## src/rtl/pipe_stall_ctrl.sv

```systemverilog
// rtl/pipe_stall_ctrl.sv - hazard/stall controller with MDU busy sequencer for a five-stage pipeline
//
// Ports:
//   clk, reset            rising-edge clock, synchronous active-high reset
//   D_rs, D_rt            source register addresses of the instruction in D
//   D_tuse_rs, D_tuse_rt  cycles until D needs each source (3 = not used)
//   D_md                  D instruction uses HI/LO/MDU
//   E_wa, E_tnew          destination and result latency of the E instruction
//   M_wa, M_tnew          destination and result latency of the M instruction
//   E_md_start, E_md_div  mult/div issuing from E this cycle; 1 = divide
//   PCWE, D_en            fetch PC write enable, IF/ID enable (low on stall)
//   E_flush               ID/EX bubble insert (high on stall)
//   md_busy               MDU sequencer counting
//   stall_cnt             stall cycles since reset, wraps at 2^32

module pipe_stall_ctrl #(
    parameter int unsigned MULT_CYCLES = 5,
    parameter int unsigned DIV_CYCLES  = 10
) (
    input  logic        clk,
    input  logic        reset,
    input  logic [4:0]  D_rs,
    input  logic [4:0]  D_rt,
    input  logic [1:0]  D_tuse_rs,
    input  logic [1:0]  D_tuse_rt,
    input  logic        D_md,
    input  logic [4:0]  E_wa,
    input  logic [1:0]  E_tnew,
    input  logic [4:0]  M_wa,
    input  logic [1:0]  M_tnew,
    input  logic        E_md_start,
    input  logic        E_md_div,
    output logic        PCWE,
    output logic        D_en,
    output logic        E_flush,
    output logic        md_busy,
    output logic [31:0] stall_cnt
);

    localparam logic [3:0] MULT_LOAD = 4'(MULT_CYCLES);
    localparam logic [3:0] DIV_LOAD  = 4'(DIV_CYCLES);

    logic [3:0] md_cnt;
    logic       hit_rs_e;
    logic       hit_rs_m;
    logic       hit_rt_e;
    logic       hit_rt_m;
    logic       reg_stall;
    logic       md_stall;
    logic       stall;

    // A source stalls only when its producer cannot deliver in time to be
    // forwarded; $0 is hard-wired so it never creates a dependency.
    always_comb begin
        hit_rs_e  = (D_rs != 5'd0) && (D_rs == E_wa) && (D_tuse_rs < E_tnew);
        hit_rs_m  = (D_rs != 5'd0) && (D_rs == M_wa) && (D_tuse_rs < M_tnew);
        hit_rt_e  = (D_rt != 5'd0) && (D_rt == E_wa) && (D_tuse_rt < E_tnew);
        hit_rt_m  = (D_rt != 5'd0) && (D_rt == M_wa) && (D_tuse_rt < M_tnew);
        reg_stall = hit_rs_e | hit_rs_m | hit_rt_e | hit_rt_m;
        // E_md_start covers the issue cycle, before md_cnt has been loaded.
        md_stall  = D_md & (E_md_start | md_busy);
        stall     = reg_stall | md_stall;
        PCWE      = ~stall;
        D_en      = ~stall;
        E_flush   = stall;
    end

    assign md_busy = (md_cnt != 4'd0);

    // A start while already busy is ignored: the running count continues.
    always_ff @(posedge clk) begin
        if (reset) begin
            md_cnt <= 4'd0;
        end else if (E_md_start && !md_busy) begin
            md_cnt <= E_md_div ? DIV_LOAD : MULT_LOAD;
        end else if (md_busy) begin
            md_cnt <= md_cnt - 4'd1;
        end
    end

    always_ff @(posedge clk) begin
        if (reset) begin
            stall_cnt <= 32'd0;
        end else if (stall) begin
            stall_cnt <= stall_cnt + 32'd1;
        end
    end

endmodule

```

## config.mk

```make
export PLATFORM = ihp-sg13g2
export DESIGN_NAME = pipe_stall_ctrl
export DESIGN_NICKNAME = d
export VERILOG_FILES = /design/src/rtl/pipe_stall_ctrl.sv
export SDC_FILE = /design/constraint.sdc
export NUM_CORES = 1
export LEC_CHECK = 0
export ABC_AREA = 1
export BUFFER_PORTS_ARGS = -buffer_cell sg13g2_buf_2
export CORE_UTILIZATION = 57
export CTS_CLUSTER_DIAMETER = 80
export DETAILED_ROUTE_END_ITERATION = 10
export PLACE_DENSITY = 0.87
export SLEW_MARGIN = 20
export SYNTH_ARGS = -nofsm -noshare
export SYNTH_HDL_FRONTEND = slang
export SYNTH_SLANG_ARGS = --single-unit
```

## constraint.sdc

```tcl
create_clock -name clk -period 2.9 [get_ports clk]
set_input_delay 0.58 -clock clk [delete_from_list [all_inputs] [get_ports clk]]
set_output_delay 0.58 -clock clk [all_outputs]
set_load 0.01 [all_outputs]
```

## ihp-sg13g2_excerpts/config.mk

```make
# From ihp-sg13g2/config.mk (excerpt)
# The design's config.mk overrides what is set with ?=.
export DONT_USE_CELLS += \
sg13g2_lgcp_1 \
sg13g2_sighold \
sg13g2_slgcp_1 \
sg13g2_dfrbp_2
export MIN_ROUTING_LAYER    ?= Metal2
export MAX_ROUTING_LAYER    ?= Metal5
```

## ihp-sg13g2_excerpts/tech.lef

```lef
# From ihp-sg13g2/lef/sg13g2_tech.lef (excerpt)
LAYER Metal2
  TYPE ROUTING ;
  DIRECTION VERTICAL ;
  PITCH 0.48 ;
  WIDTH 0.20 ;
END Metal2
LAYER Metal3
  TYPE ROUTING ;
  DIRECTION HORIZONTAL ;
  PITCH 0.42 ;
  WIDTH 0.20 ;
END Metal3
LAYER Metal4
  TYPE ROUTING ;
  DIRECTION VERTICAL ;
  PITCH 0.48 ;
  WIDTH 0.20 ;
END Metal4
LAYER Metal5
  TYPE ROUTING ;
  DIRECTION HORIZONTAL ;
  PITCH 0.42 ;
  WIDTH 0.20 ;
END Metal5
# From ihp-sg13g2/lef/sg13g2_stdcell.lef (excerpt)
SITE CoreSite
  CLASS CORE ;
  SIZE 0.48 BY 3.78 ;
END CoreSite
```

## ihp-sg13g2_excerpts/setRC.tcl

```tcl
# From ihp-sg13g2/setRC.tcl (excerpt)
# Resistance in kohm and capacitance in pF, per um of wire. Final timing uses extracted values instead.
set_layer_rc -layer Metal2 -resistance 2.53519E-03 -capacitance 1.69121E-04
set_layer_rc -layer Metal3 -resistance 1.54329E-03 -capacitance 1.82832E-04
set_layer_rc -layer Metal4 -resistance 6.31424E-04 -capacitance 1.66454E-04
set_layer_rc -layer Metal5 -resistance 6.84051E-04 -capacitance 8.57431E-05
set_wire_rc -signal -resistance 2.07259E-03 -capacitance 1.73072E-04
set_wire_rc -clock -resistance 2.48603E-03 -capacitance 1.44812E-04
```

## ihp-sg13g2_excerpts/cells.lib

```liberty
/* Parts of the Liberty data used for synthesis and timing (excerpt, values as in the source). It
   holds, for a selection of cell families, the type with the most instances after synthesis (run
   1). It also covers part of the worst setup path after synthesis (run 1). Delay tables are given
   for some arcs of that path. Other cells, attributes and tables are omitted. */
/* ihp-sg13g2/lib/sg13g2_stdcell_typ_1p20V_25C.lib */
library (sg13g2_stdcell_typ_1p20V_25C) {
  delay_model : table_lookup;
  capacitive_load_unit (1,pf);
  leakage_power_unit : "1pW";
  time_unit : "1ns";
  voltage_unit : "1V";
  input_threshold_pct_fall : 50;
  input_threshold_pct_rise : 50;
  nom_temperature : 25;
  nom_voltage : 1.2;
  output_threshold_pct_fall : 50;
  output_threshold_pct_rise : 50;
  slew_lower_threshold_pct_fall : 20;
  slew_lower_threshold_pct_rise : 20;
  slew_upper_threshold_pct_fall : 80;
  slew_upper_threshold_pct_rise : 80;
  operating_conditions (sg13g2_stdcell_typ_1p20V_25C) {
    process : 1;
    temperature : 25;
    voltage : 1.2;
  }
  lu_table_template (TIMING_DELAY_7x7ds1) {
    variable_1 : input_net_transition;
    variable_2 : total_output_net_capacitance;
  }
  cell (sg13g2_buf_4) {
    area : 14.5152;
    pin (X) {
      direction : "output";
      function : "A";
      timing () {
        related_pin : "A";
        timing_sense : positive_unate;
        timing_type : combinational;
        cell_rise (TIMING_DELAY_7x7ds1) {
          index_1 ("0.0186, 0.0966, 0.174, 0.3294, 0.6408, 1.263, 2.5074");
          index_2 ("0.001, 0.0936, 0.156, 0.2592, 0.432, 0.72, 1.2");
          values ( \
            "0.0708627, 0.146472, 0.190494, 0.262318, 0.382614, 0.582578, 0.915767", \
            "0.112562, 0.189354, 0.233147, 0.305124, 0.425221, 0.625319, 0.958699", \
            "0.142069, 0.221334, 0.264958, 0.336668, 0.456993, 0.657009, 0.989728", \
            "0.186016, 0.270647, 0.313167, 0.384914, 0.504516, 0.704125, 1.03711", \
            "0.250398, 0.343617, 0.387176, 0.458528, 0.576566, 0.774763, 1.10751", \
            "0.343592, 0.452729, 0.497676, 0.567669, 0.685707, 0.882699, 1.21466", \
            "0.476174, 0.609273, 0.659483, 0.731131, 0.84833, 1.04444, 1.3752" \
          );
        }
      }
    }
    pin (A) {
      direction : "input";
      capacitance : 0.00370215;
    }
  }
  cell (sg13g2_dfrbpq_1) {
    area : 48.9888;
    cell_leakage_power : 510.516;
    pin (Q) {
      direction : "output";
      function : "IQ";
    }
    pin (CLK) {
      direction : "input";
      capacitance : 0.00276968;
    }
    pin (D) {
      direction : "input";
      capacitance : 0.00141962;
    }
    pin (RESET_B) {
      direction : "input";
      capacitance : 0.00508666;
    }
    ff (IQ,IQN) {
      clear : "RESET_B'";
      clocked_on : "CLK";
      next_state : "D";
    }
  }
  cell (sg13g2_inv_1) {
    area : 5.4432;
    cell_leakage_power : 63.0032;
    pin (Y) {
      direction : "output";
      function : "!(A)";
    }
    pin (A) {
      direction : "input";
      capacitance : 0.00286745;
    }
  }
  cell (sg13g2_nand2_1) {
    area : 7.2576;
    cell_leakage_power : 81.2456;
    pin (Y) {
      direction : "output";
      function : "!(A*B)";
    }
    pin (A) {
      direction : "input";
      capacitance : 0.00288593;
    }
    pin (B) {
      direction : "input";
      capacitance : 0.00297812;
    }
  }
  cell (sg13g2_nor2_1) {
    area : 7.2576;
    cell_leakage_power : 82.9235;
    pin (Y) {
      direction : "output";
      function : "!(A+B)";
    }
    pin (A) {
      direction : "input";
      capacitance : 0.00304068;
    }
    pin (B) {
      direction : "input";
      capacitance : 0.00291906;
    }
  }
  cell (sg13g2_nor3_2) {
    area : 16.3296;
    pin (Y) {
      direction : "output";
      function : "!(A+B+C)";
      timing () {
        related_pin : "C";
        timing_sense : negative_unate;
        timing_type : combinational;
        cell_rise (TIMING_DELAY_7x7ds1) {
          index_1 ("0.0186, 0.0966, 0.174, 0.3294, 0.6408, 1.263, 2.5074");
          index_2 ("0.001, 0.0468, 0.078, 0.1296, 0.216, 0.36, 0.6");
          values ( \
            "0.0462979, 0.253526, 0.390759, 0.617562, 0.997037, 1.62928, 2.68308", \
            "0.0695274, 0.282839, 0.420789, 0.648393, 1.02916, 1.66096, 2.71514", \
            "0.0837911, 0.313448, 0.451341, 0.678827, 1.05892, 1.69223, 2.74592", \
            "0.103388, 0.372808, 0.514885, 0.74282, 1.1224, 1.75539, 2.80949", \
            "0.131708, 0.469908, 0.631673, 0.872589, 1.25616, 1.88833, 2.94145", \
            "0.171893, 0.606864, 0.806901, 1.08925, 1.50625, 2.1514, 3.20189", \
            "0.229713, 0.794729, 1.05377, 1.40776, 1.91268, 2.63493, 3.73142" \
          );
        }
      }
    }
    pin (A) {
      direction : "input";
      capacitance : 0.00575969;
    }
    pin (B) {
      direction : "input";
      capacitance : 0.0057518;
    }
    pin (C) {
      direction : "input";
      capacitance : 0.00557185;
    }
  }
  cell (sg13g2_xnor2_1) {
    area : 14.5152;
    cell_leakage_power : 194.767;
    pin (Y) {
      direction : "output";
      function : "!(A^B)";
    }
    pin (A) {
      direction : "input";
      capacitance : 0.00562179;
    }
    pin (B) {
      direction : "input";
      capacitance : 0.00508831;
    }
  }
}
```

# Cells and area after synthesis (run 1), for the excerpt's cell types
# synth_cell_usage
lib_cell,n,total_area_um2
nand2_1,56,406.4
nor2_1,44,319.3
dfrbpq_1,36,1763.6
inv_1,23,125.2
xnor2_1,17,246.8
nor3_2,2,32.7
buf_4,1,14.5
types not in the excerpt (20),106,1032.3
all cells,285,3940.8

# Worst setup path after synthesis (run 1), arc by arc
# No wires, ideal clock.
# synth_launch
kind,input to register
port_arrival_ns,0.5800
# synth_path_arcs
lib_cell,pins,edges,input_transition_ns,output_load_pF,arc_delay_ns,out_arrival_ns
inv_4,A->Y,fall->rise,0.0000,0.0174,0.0241,0.6041
nor2_2,B->Y,rise->fall,0.0221,0.0031,0.0233,0.6273
nor2_1,A->Y,fall->rise,0.0132,0.0029,0.0516,0.6789
nand2_1,A->Y,rise->fall,0.0424,0.0028,0.0453,0.7242
nor2_1,B->Y,fall->rise,0.0334,0.0029,0.0514,0.7756
nand2_1,A->Y,rise->fall,0.0458,0.0028,0.0464,0.8219
nand2_1,A->Y,fall->rise,0.0340,0.0057,0.0412,0.8631
nand2_2,A->Y,rise->fall,0.0392,0.0029,0.0377,0.9008
nand3_1,B->Y,fall->rise,0.0257,0.0096,0.0571,0.9579
buf_4,A->X,rise->rise,0.0616,0.0375,0.1239,1.0818
nand3_1,A->Y,rise->fall,0.0550,0.0111,0.1196,1.2014
nor3_2,C->Y,fall->rise,0.1288,0.0118,0.1276,1.3290
nand3_1,A->Y,rise->fall,0.1238,0.0082,0.1248,1.4538
nor3_2,C->Y,fall->rise,0.1061,0.0116,0.1211,1.5749
nand2_2,A->Y,rise->fall,0.1193,0.0084,0.0728,1.6476
nand2b_2,B->Y,fall->rise,0.0542,0.0027,0.0316,1.6792
nor2b_2,B_N->Y,rise->rise,0.0257,0.0014,0.0832,1.7625
# synth_capture
arrival_time_ns,1.7625
required_time_ns,2.7810
slack_ns,1.0185

==> results.json, run 1 <==
{
  "status": "finished clean",
  "core-area_um2": 6550,
  "critPathCaptureType": "primary output",
  "cts_buffers": 9,
  "antenna_left": 0,
  "routed-via-count": 2024,
  "ys_ff_latch": 36,
  "track_usage_pct": 7.62,
  "fin_cells": 402,
  "critical_path_arrival_ns": 1.51,
  "dp.cells": 389,
  "cts_hold_buffers": 0,
  "area_growth_pct": 26.0,
  "finalWeightedCongestion": 0.509,
  "cp_max_fo": 5,
  "io_buffer_count": 68,
  "nets": 433,
  "timing.fmax_mhz": 479,
  "fp.dieW_um": 118,
  "dp_slack_ns": 0.681,
  "min_path_type": "reg -> reg",
  "ioPinCount": 69,
  "num_antenna_cells": 0,
  "path_clk_slew_ns": 0.04,
  "synth_compound_area_share_pct": 4.51,
  "clk_path_buf_depth": 2,
  "clock-skew-final_ns": 0.00370,
  "synth_top_area_share_pct": 44.8,
  "period_minus_slack_ns": 2.09,
  "p_total_uw": 1100,
  "yosysSeqAreaShare_pct": 44.8,
  "htreeDepth": 3,
  "synth-simple-area-share_pct": 37.1,
  "power.leakage_uw": 0.121,
  "synth_comb_area_leader": "simple AND/OR/NAND/NOR gates",
  "tapCellCount": 0,
  "syn_inst": 285,
  "yosysWarningCount": 1,
  "drt_iter0_markers": 115,
  "drv_cap": 0,
  "startpoint_type": "input pin",
  "final_core_util_pct": 75.7,
  "cts_setup_buffers": 0,
  "fillCellCount": 321,
  "yosysMostFrequentCell": "nand2_1",
  "dp_hpwl_um": 6390,
  "grt_pass1_wl_um": 12000,
  "finalHoldViolations": 0,
  "setup_ws_ns": 0.814,
  "initial_core_util_pct": 60.1,
  "fp-row-count": 21,
  "dieArea_um2": 14000,
  "cts_root_buffer": "buf_4",
  "layout_worst_path_cycle_share_pct": 71.9,
  "wl_per_cell_um": 18.6,
  "grt_pass1_vias": 2037,
  "vias_per_cell": 5.03,
  "drv_fanout": 0,
  "tritoncts": "done",
  "antenna_found_initial": 0,
  "slew_headroom_pct": 90.6,
  "overflow": 0,
  "worst_pin_slew_ns": 0.236,
  "synth.distinct_cells": 27,
  "synthesis.area_um2": 3940,
  "synth.area.mux_share_pct": 0,
  "synth_xor_area_share_pct": 7.37,
  "synth_common_cells": "nand2_1, nor2_1, dfrbpq_1",
  "wirelength_um": 7480,
  "power_density_nw_per_um2": 221,
  "timing_worst_setup_path_type": "in -> out",
  "avgSynthCellArea_um2": 13.8,
  "yosys.area.top_type": "dfrbpq_1",
  "final_max_slew_viol_count": 0,
  "cts_sinks": 36,
  "drc": 0,
  "drive_gt1_share_pct": 24.9,
  "ir_worst_vdd_v": 0.00233,
  "rsz0062_at_grt": "no",
  "setup_viol": 0,
  "synth_top_flop_cell": "dfrbpq_1",
  "cp.required_ns": 2.32,
  "synth.area.top_cells": "dfrbpq_1, nand2_1, nor2_1",
  "clock_latency_ns": 0.21,
  "cts_resized": 0,
  "grt_max_degree": 9,
  "setup_tns_ns": 0,
  "die_h_um": 118,
  "drtPass1Iterations": 4
}
-- stage by stage --
stage	area (um2)	hold WS (ns)
floorplan	4190	0.253
global placement	4810	0.272
detailed placement	4810	0.280
CTS	4960	0.290
global route	4960	0.306
finish	4960	0.284
-- worst max-delay path, stage by stage --
cell and delay (ns):
buf_2 0.08, xnor2_1 0.10, nand2_1 0.05, nor2_1 0.04, nand2_1 0.04, nand2_1 0.06, nand2_2 0.03, nand3_1 0.16
inv_2 0.09, buf_1 0.15, buf_2 0.12
-- where the power goes --
part	internal [uW]	switching, uW
Combinational	65.4	93.8
Clock	118	108
Sequential	705	9.74
-- final timing paths --
kind	cells past startpoint	startpoint	end	slack (ns)
hold / removal	1	md_cnt[0]	md_cnt[0]	0.28
setup / recovery	11	D_rs[4]	D_en	0.81
setup reg to reg	17	md_cnt[0]	stall_cnt[8]	1.14
hold reg to reg	1	md_cnt[0]	md_cnt[0]	0.28
-- area by class of cell --
cell class / count / area [um2] / share of cell area [%]
Multi-Input combinational cell: 212 / 1930 / 38.9
Clock inverter: 4 / 21.8 / 0.439
Sequential cell: 36 / 1760 / 35.5
Tie cell: 36 / 261 / 5.26
Inverter: 31 / 198 / 3.98
Clock buffer: 9 / 131 / 2.63
Timing Repair Buffer: 74 / 660 / 13.3
-- layout by cell type, fill, tap and decap left out, types with 5 or more instances in the layout --
| cell type | count |
|---|---|
| nor2_2 | 5 |
| a21oi_1 | 10 |
| dfrbpq_1 | 36 |
| tiehi | 36 |
| nand3_1 | 11 |
| buf_2 | 68 |
| buf_1 | 6 |
| inv_1 | 27 |
| o21ai_1 | 6 |
| nor2b_1 | 7 |
| nor2_1 | 44 |
| buf_4 | 9 |
| xnor2_1 | 17 |
| nor4_1 | 7 |
| nor3_1 | 23 |
| nand2_1 | 56 |
-- cells by family (layout without fill, tap and decap cells) --
logic type             Yosys count  in the layout
AND/OR/NAND/NOR                173            173
flip-flops                      36             36
buffers and inverters           36            118
XOR/XNOR                        20             20
AO/OA/AOI/OAI                   19             19
other                            1             36
-- registers in the layout (all words and copies together) (netlist names) --
name       count
md_cnt         4
stall_cnt     32
-- routing by layer --
| layer | share of wire [%] | track usage (%) | vias to the layer above | wire length [um] |
|---|---|---|---|---|
| Metal1 | - | - | 1143 | - |
| Metal2 | 58 | 20.9 | 863 | 4320 |
| Metal3 | 41 | 10.9 | 18 | 3080 |
| Metal4 | 1.1 | 0 | 0 | 79 |
| Metal5 | 0 | 0 | - | 0 |
(Power assumes the default switching activity.)
==> run 2: changes to the inputs <==
--- a/config.mk
+++ b/config.mk
@@ -5,12 +5,12 @@
 export SDC_FILE = /design/constraint.sdc
 export NUM_CORES = 1
 export LEC_CHECK = 0
-export ABC_AREA = 1
+export ABC_AREA = 0
 export BUFFER_PORTS_ARGS = -buffer_cell sg13g2_buf_2
-export CORE_UTILIZATION = 57
+export CORE_UTILIZATION = 53
 export CTS_CLUSTER_DIAMETER = 80
 export DETAILED_ROUTE_END_ITERATION = 10
-export PLACE_DENSITY = 0.87
+export PLACE_DENSITY = 0.81
 export SLEW_MARGIN = 20
 export SYNTH_ARGS = -nofsm -noshare
 export SYNTH_HDL_FRONTEND = slang
==> constraint.sdc (replaced) <==
create_clock -name clk -period 2.1 [get_ports clk]
set_input_delay 0.42 -clock clk [delete_from_list [all_inputs] [get_ports clk]]
set_output_delay 0.42 -clock clk [all_outputs]
set_load 0.01 [all_outputs]
==> run 2 against run 1 <==
  * Combinational power is 10% higher
  * Power is 34% higher
  * Cell area is 1.1% higher
  * Routed wire length is 8.5% higher
  * First-iteration DRC count is 5.2% higher
  * Critical path depth is 2 lower
  * Largest power group unchanged
  * Highest routed layer is now Metal5
==> results.json, run 2 <==
{
  "largest_reg_flops": 32,
  "clock-skew-final_ns": 0.00568,
  "path_delay_family": "simple AND/OR/NAND/NOR gates",
  "final_cell_mix": "buf_2, dfrbpq_1, tiehi, o21ai_1, a21oi_1",
  "drtPass1Iterations": 4,
  "crit_slowest_cell": "a221oi_1",
  "grt_pass1_vias": 2111,
  "tritoncts": "done",
  "setup_tns_ns": 0,
  "p_total_uw": 1480,
  "cp.required_ns": 1.68,
  "htreeDepth": 3,
  "setup_viol": 0,
  "clk_path_buf_depth": 2,
  "vias_per_cell": 5.80,
  "wirelength_um": 8120,
  "track_usage_pct": 7.76,
  "avgSynthCellArea_um2": 15.3,
  "core-area_um2": 7190,
  "dieArea_um2": 14900,
  "antenna_found_initial": 0,
  "ys_ff_latch": 36,
  "clock_latency_ns": 0.22,
  "io_buffer_count": 68,
  "ir_worst_vdd_v": 0.00527,
  "dp_hpwl_um": 6580,
  "synthesis.area_um2": 4010,
  "min_path_type": "reg -> reg",
  "critPathBufInv": 4,
  "ioPinCount": 69,
  "drive_gt1_share_pct": 21.1,
  "fp.dieW_um": 122,
  "syn_inst": 263,
  "slowest_delay_ns": 0.18,
  "top_regs": "stall_cnt: 32 flops, md_cnt: 4 flops",
  "min-delay-start": "md_cnt[2]",
  "cp_cell_sequence": "buf_2 > nor4_1 > nor2b_1 > nor4_1 > a221oi_1 > buf_2 > nand2_2 > inv_1 > buf_2",
  "finalWeightedCongestion": 0.496,
  "fp-row-count": 22,
  "status": "finished clean",
  "synth_top_area_share_pct": 43.9,
  "synth_common_cells": "dfrbpq_1, a21oi_1, o21ai_1",
  "cts_buffers": 9,
  "metal3_length_um": 3280,
  "timing_worst_setup_path_type": "in -> out",
  "power.leakage_uw": 0.156,
  "drv_fanout": 0,
  "final_max_slew_viol_count": 0,
  "route.metal4.wl_um": 381,
  "layout_commonest_cell": "buf_2",
  "cp_max_fo": 8,
  "die_h_um": 122,
  "routed-via-count": 2205,
  "antenna_left": 0,
  "crit_path_frequent_cell": "buf_2",
  "drv_cap": 0,
  "overflow": 0,
  "startpoint_type": "input pin",
  "critPathCaptureType": "primary output",
  "cp-startpoint": "D_rs[2]",
  "synth_top_flop_cell": "dfrbpq_1",
  "critical_path_arrival_ns": 1.50,
  "drt_iter0_markers": 121,
  "tapCellCount": 0,
  "worst_pin_slew_ns": 0.322,
  "timing.fmax_mhz": 520,
  "yosysMostFrequentCell": "dfrbpq_1",
  "area_growth_pct": 25.1,
  "yosysWarningCount": 1,
  "num_antenna_cells": 0,
  "nets": 411,
  "cts_root_buffer": "buf_4",
  "synth.distinct_cells": 28,
  "r2r-start": "md_cnt[0]",
  "grt_max_degree": 9,
  "slew_headroom_pct": 87.2,
  "topRoutingLayerUsed": "Metal5",
  "grt_pass1_wl_um": 12900,
  "synth.area.top_cells": "dfrbpq_1, a21oi_1, o21ai_1",
  "wl_metal2_um": 4430,
  "yosys.area.top_type": "dfrbpq_1",
  "period_minus_slack_ns": 1.92,
  "rsz0062_at_grt": "no",
  "path_clk_slew_ns": 0.04,
  "top_register": "stall_cnt",
  "finalHoldViolations": 0,
  "initial_core_util_pct": 55.9,
  "wl_per_cell_um": 21.4,
  "layout_worst_path_cycle_share_pct": 91.5,
  "yosysSeqAreaShare_pct": 43.9,
  "drc": 0,
  "power_density_nw_per_um2": 294,
  "cts_sinks": 36
}
-- run 2: cell types whose count changed in the layout (fill, tap and decap cells not counted), moves of 5 or more --
cell     previous run  this run
a21o_1              0         6
a21oi_1            10        31
nand2_1            56        15
nand3_1            11         5
nand4_1             3        14
nor2_1             44        14
nor2_2              5         0
nor3_1             23         5
o21ai_1             6        31
or3_1               0        21
xor2_1              3         8
-- run 2: repair_timing --
| action | in CTS | in global routing |
|---|---|---|
| endpoints found under the hold margin | 0 | 0 |
| setup buffers | 0 | 1 |
| gates resized for setup | 0 | 1 |
| hold buffers | 0 | 0 |
| endpoints found under the setup margin | 0 | 3 |
-- run 2: area by class of cell --
type                       count  area [um2]
multi-input combinational    194        2020
clock buffer                   9         131
inverter                      22         120
timing repair buffer          79         699
clock inverter                 4        21.8
fill                         367        2160
sequential                    36        1760
tie                           36         261
-- run 2: logic make-up after synthesis --
| kind of cell | synth area share [%] |
|---|---|
| AND/OR/NAND/NOR | 24.2 |
| AO/OA/AOI/OAI | 16.8 |
| flip-flops | 43.9 |
| buffers and inverters | 5.43 |
| XOR/XNOR | 9.40 |
| other | 0.181 |
-- run 2: routing by layer --
| layer | vias up | track usage [%] |
|---|---|---|
| Metal1 | 1147 | - |
| Metal2 | 967 | 20.9 |
| Metal3 | 87 | 11.2 |
| Metal4 | 4 | 0.128 |
| Metal5 | - | 0 |
-- run 2: stage by stage --
step                utilization [%]  setup WS [ns]  cells  area (um2)  hold slack (ns)
CTS                            69.7          0.104    379        5010            0.332
floorplan                         -          0.371    298        4270            0.290
finish                         69.9          0.178    380        5020            0.327
global route                   69.9         0.0134    380        5020            0.352
detailed placement             67.6          0.102    366        4860            0.320
global placement               67.6          0.199    366        4860            0.311
-- run 2: worst min-delay path, cell delays in order (launching register included) --
cell and delay [ns]:
dfrbpq_1 0.19, o21ai_1 0.05, a21oi_1 0.05
-- run 2: path summary, 6_finish.rpt --
| path | slack (ns) | end | cells past startpoint |
|---|---|---|---|
| min reg2reg | 0.33 | md_cnt[2] | 2 |
| max | 0.18 | PCWE | 9 |
| max reg2reg | 0.37 | stall_cnt[20] | 10 |
| min | 0.33 | md_cnt[2] | 2 |
-- run 2: power by group --
group | internal (uW) | switching (uW) | total (uW)
Sequential | 957 | 16.0 | 973
Clock | 163 | 164 | 327
Combinational | 78.3 | 97.0 | 175
==> run 3: changes to the inputs <==
==> constraint.sdc (replaced) <==
create_clock -name clk -period 2.07 [get_ports clk]
set_input_delay 0.414 -clock clk [delete_from_list [all_inputs] [get_ports clk]]
set_output_delay 0.414 -clock clk [all_outputs]
set_load 0.01 [all_outputs]
==> run 3 against run 2 <==
  * Sequential share of layout area rose by 0.051 points
  * Routed wire length did not move
  * Core utilization decreased by 0.10 points
  * Count of clock-buffer cells in the layout unchanged
  * Critical path depth is the same
  * Via count shrank 4.2%
  * Sequential cell count unchanged
  * First-iteration DRC count shrank 11%
==> results.json, run 3 (same netlist as run 2, synthesis figures left out) <==
{
  "holdPathEnd": "md_cnt[2]",
  "worst_pin_slew_ns": 0.328,
  "routed-via-count": 2112,
  "tritoncts": "done",
  "drt_iter0_markers": 108,
  "fillCellCount": 368,
  "final_max_slew_viol_count": 0,
  "initial_core_util_pct": 55.9,
  "cts_sinks": 36,
  "drc": 0,
  "num_antenna_cells": 0,
  "nets": 410,
  "cp.required_ns": 1.66,
  "area_growth_pct": 24.9,
  "finalHoldViolations": 0,
  "crit_slowest_cell": "buf_1",
  "p_sw_share_pct": 18.6,
  "route.metal4.wl_um": 295,
  "power.leakage_uw": 0.157,
  "antenna_found_initial": 0,
  "htreeDepth": 3,
  "whs_path_depth": 2,
  "antenna_left": 0,
  "power_density_nw_per_um2": 298,
  "cp_max_fo": 7,
  "combPwrFrac_pct": 11.8,
  "overflow": 0,
  "status": "finished clean",
  "slew_headroom_pct": 86.9,
  "ioPinCount": 69,
  "core-area_um2": 7190,
  "critPathCaptureType": "primary output",
  "track_usage_pct": 7.66,
  "path_clk_slew_ns": 0.04,
  "drive_gt1_share_pct": 21.1,
  "cts_setup_buffers": 0,
  "critical_path_arrival_ns": 1.45,
  "setup_tns_ns": 0,
  "rr_worst_depth": 9,
  "largest_reg_flops": 32,
  "setup_viol": 0,
  "metal3_length_um": 3210,
  "path_delay_family": "simple AND/OR/NAND/NOR gates",
  "startpoint_type": "input pin",
  "holdWs_ns": 0.321,
  "layout_worst_path_cycle_share_pct": 89.9,
  "grt_max_degree": 9,
  "clock_latency_ns": 0.22,
  "dp_hpwl_um": 6630,
  "final_cell_mix": "buf_2, dfrbpq_1, tiehi, o21ai_1, a21oi_1",
  "wirelength_um": 8120,
  "drtPass1Iterations": 4,
  "slowest_delay_ns": 0.18,
  "top_register": "stall_cnt",
  "die_h_um": 122,
  "io_buffer_count": 68,
  "grt_pass1_vias": 2106,
  "cts_resized": 0,
  "r2r_slack_ns": 0.42,
  "p_seq_share_pct": 66.2,
  "wl_metal2_um": 4620,
  "tapCellCount": 0,
  "grt_pass1_wl_um": 12600,
  "p_clk_share_pct": 22.0,
  "cp_cell_sequence": "buf_2 > nor4_1 > nor2b_1 > nor4_1 > a221oi_1 > buf_1 > nand2_2 > inv_1 > buf_2",
  "vias_per_cell": 5.57,
  "min-delay-start": "md_cnt[2]",
  "clock-skew-final_ns": 0.00459,
  "cts_hold_buffers": 0,
  "top_regs": "stall_cnt: 32 flops, md_cnt: 4 flops",
  "rsz0062_at_grt": "no",
  "dieArea_um2": 14900,
  "cp.depth": 9,
  "clk_path_buf_depth": 2,
  "timing.fmax_mhz": 538,
  "r2r-start": "md_cnt[0]",
  "cts_root_buffer": "buf_4",
  "internal_power_uw": 1210,
  "switchingPower_uw": 278,
  "layout_commonest_cell": "buf_2",
  "min_path_type": "reg -> reg",
  "wl_per_cell_um": 21.4,
  "critPathBufInv": 4,
  "drv_fanout": 0,
  "fp-row-count": 22,
  "r2r-end": "stall_cnt[12]",
  "finalWeightedCongestion": 0.524,
  "drv_cap": 0,
  "ir_worst_vdd_v": 0.00554,
  "fp.dieW_um": 122,
  "timing_worst_setup_path_type": "in -> out",
  "period_minus_slack_ns": 1.86,
  "cts_buffers": 9
}
[run 3: changes by cell type in the layout (fill, tap and decap cells not counted)]
cell | before | now
buf_1 | 10 | 9
[run 3: how the worst max path moves through the flow]
stage / end / startpoint / slack, ns
final: D_en / D_rs[1] / 0.21
after global placement: stall_cnt[21] / D_rs[2] / 0.21
after global routing: D_en / md_cnt[0] / 0.07
after detailed placement: stall_cnt[12] / D_rs[1] / 0.19
after CTS: D_en / D_rs[1] / 0.23
after floorplan: PCWE / D_rs[2] / 0.35
[run 3: cell type report]
cell class / count / area [um2] / share of cell area [%]
multi-input combinational: 194 / 2020 / 40.4
sequential: 36 / 1760 / 35.2
timing repair buffer: 78 / 691 / 13.8
tie: 36 / 261 / 5.21
clock buffer: 9 / 131 / 2.61
inverter: 22 / 120 / 2.39
clock inverter: 4 / 21.8 / 0.434
[run 3: metal layers]
| metal | up-vias | GRT usage (%) | part of all wire [%] |
|---|---|---|---|
| Metal1 | 1142 | - | - |
| Metal3 | 43 | 10.9 | 40 |
| Metal4 | 0 | 0.672 | 3.6 |
| Metal5 | - | 0 | 0 |
| Metal2 | 927 | 20.3 | 57 |
[run 3: through the flow]
step	utilization [%]	instances	worst slack, ns	area (um2)	power (uW)
floorplan	-	298	0.353	4270	1100
global placement	67.7	366	0.212	4860	1170
detailed placement	67.7	366	0.190	4860	1180
CTS	69.8	379	0.230	5010	1500
global route	69.8	379	0.0654	5010	1550
finish	69.8	379	0.210	5010	1490
[run 3: power by group through the flow]
stage | combinational (uW) | sequential (uW) | clock (uW)
5_1_grt | 196 | 990 | 367
6_report | 177 | 988 | 329
4_1_cts | 177 | 987 | 337
3_5_place_dp | 177 | 999 | 0
2_1_floorplan | 104 | 997 | 0
3_3_place_gp | 171 | 998 | 0
[run 3: worst reg2reg max path, delay by kind of cell (launching register included)]
| kind | cells | stage delay, ns |
|---|---|---|
| and+or+nand+nor | 2 | 0.40 |
| AOI/OAI and AO/OA | 4 | 0.50 |
| DFF | 1 | 0.22 |
| buffers and inverters | 3 | 0.42 |
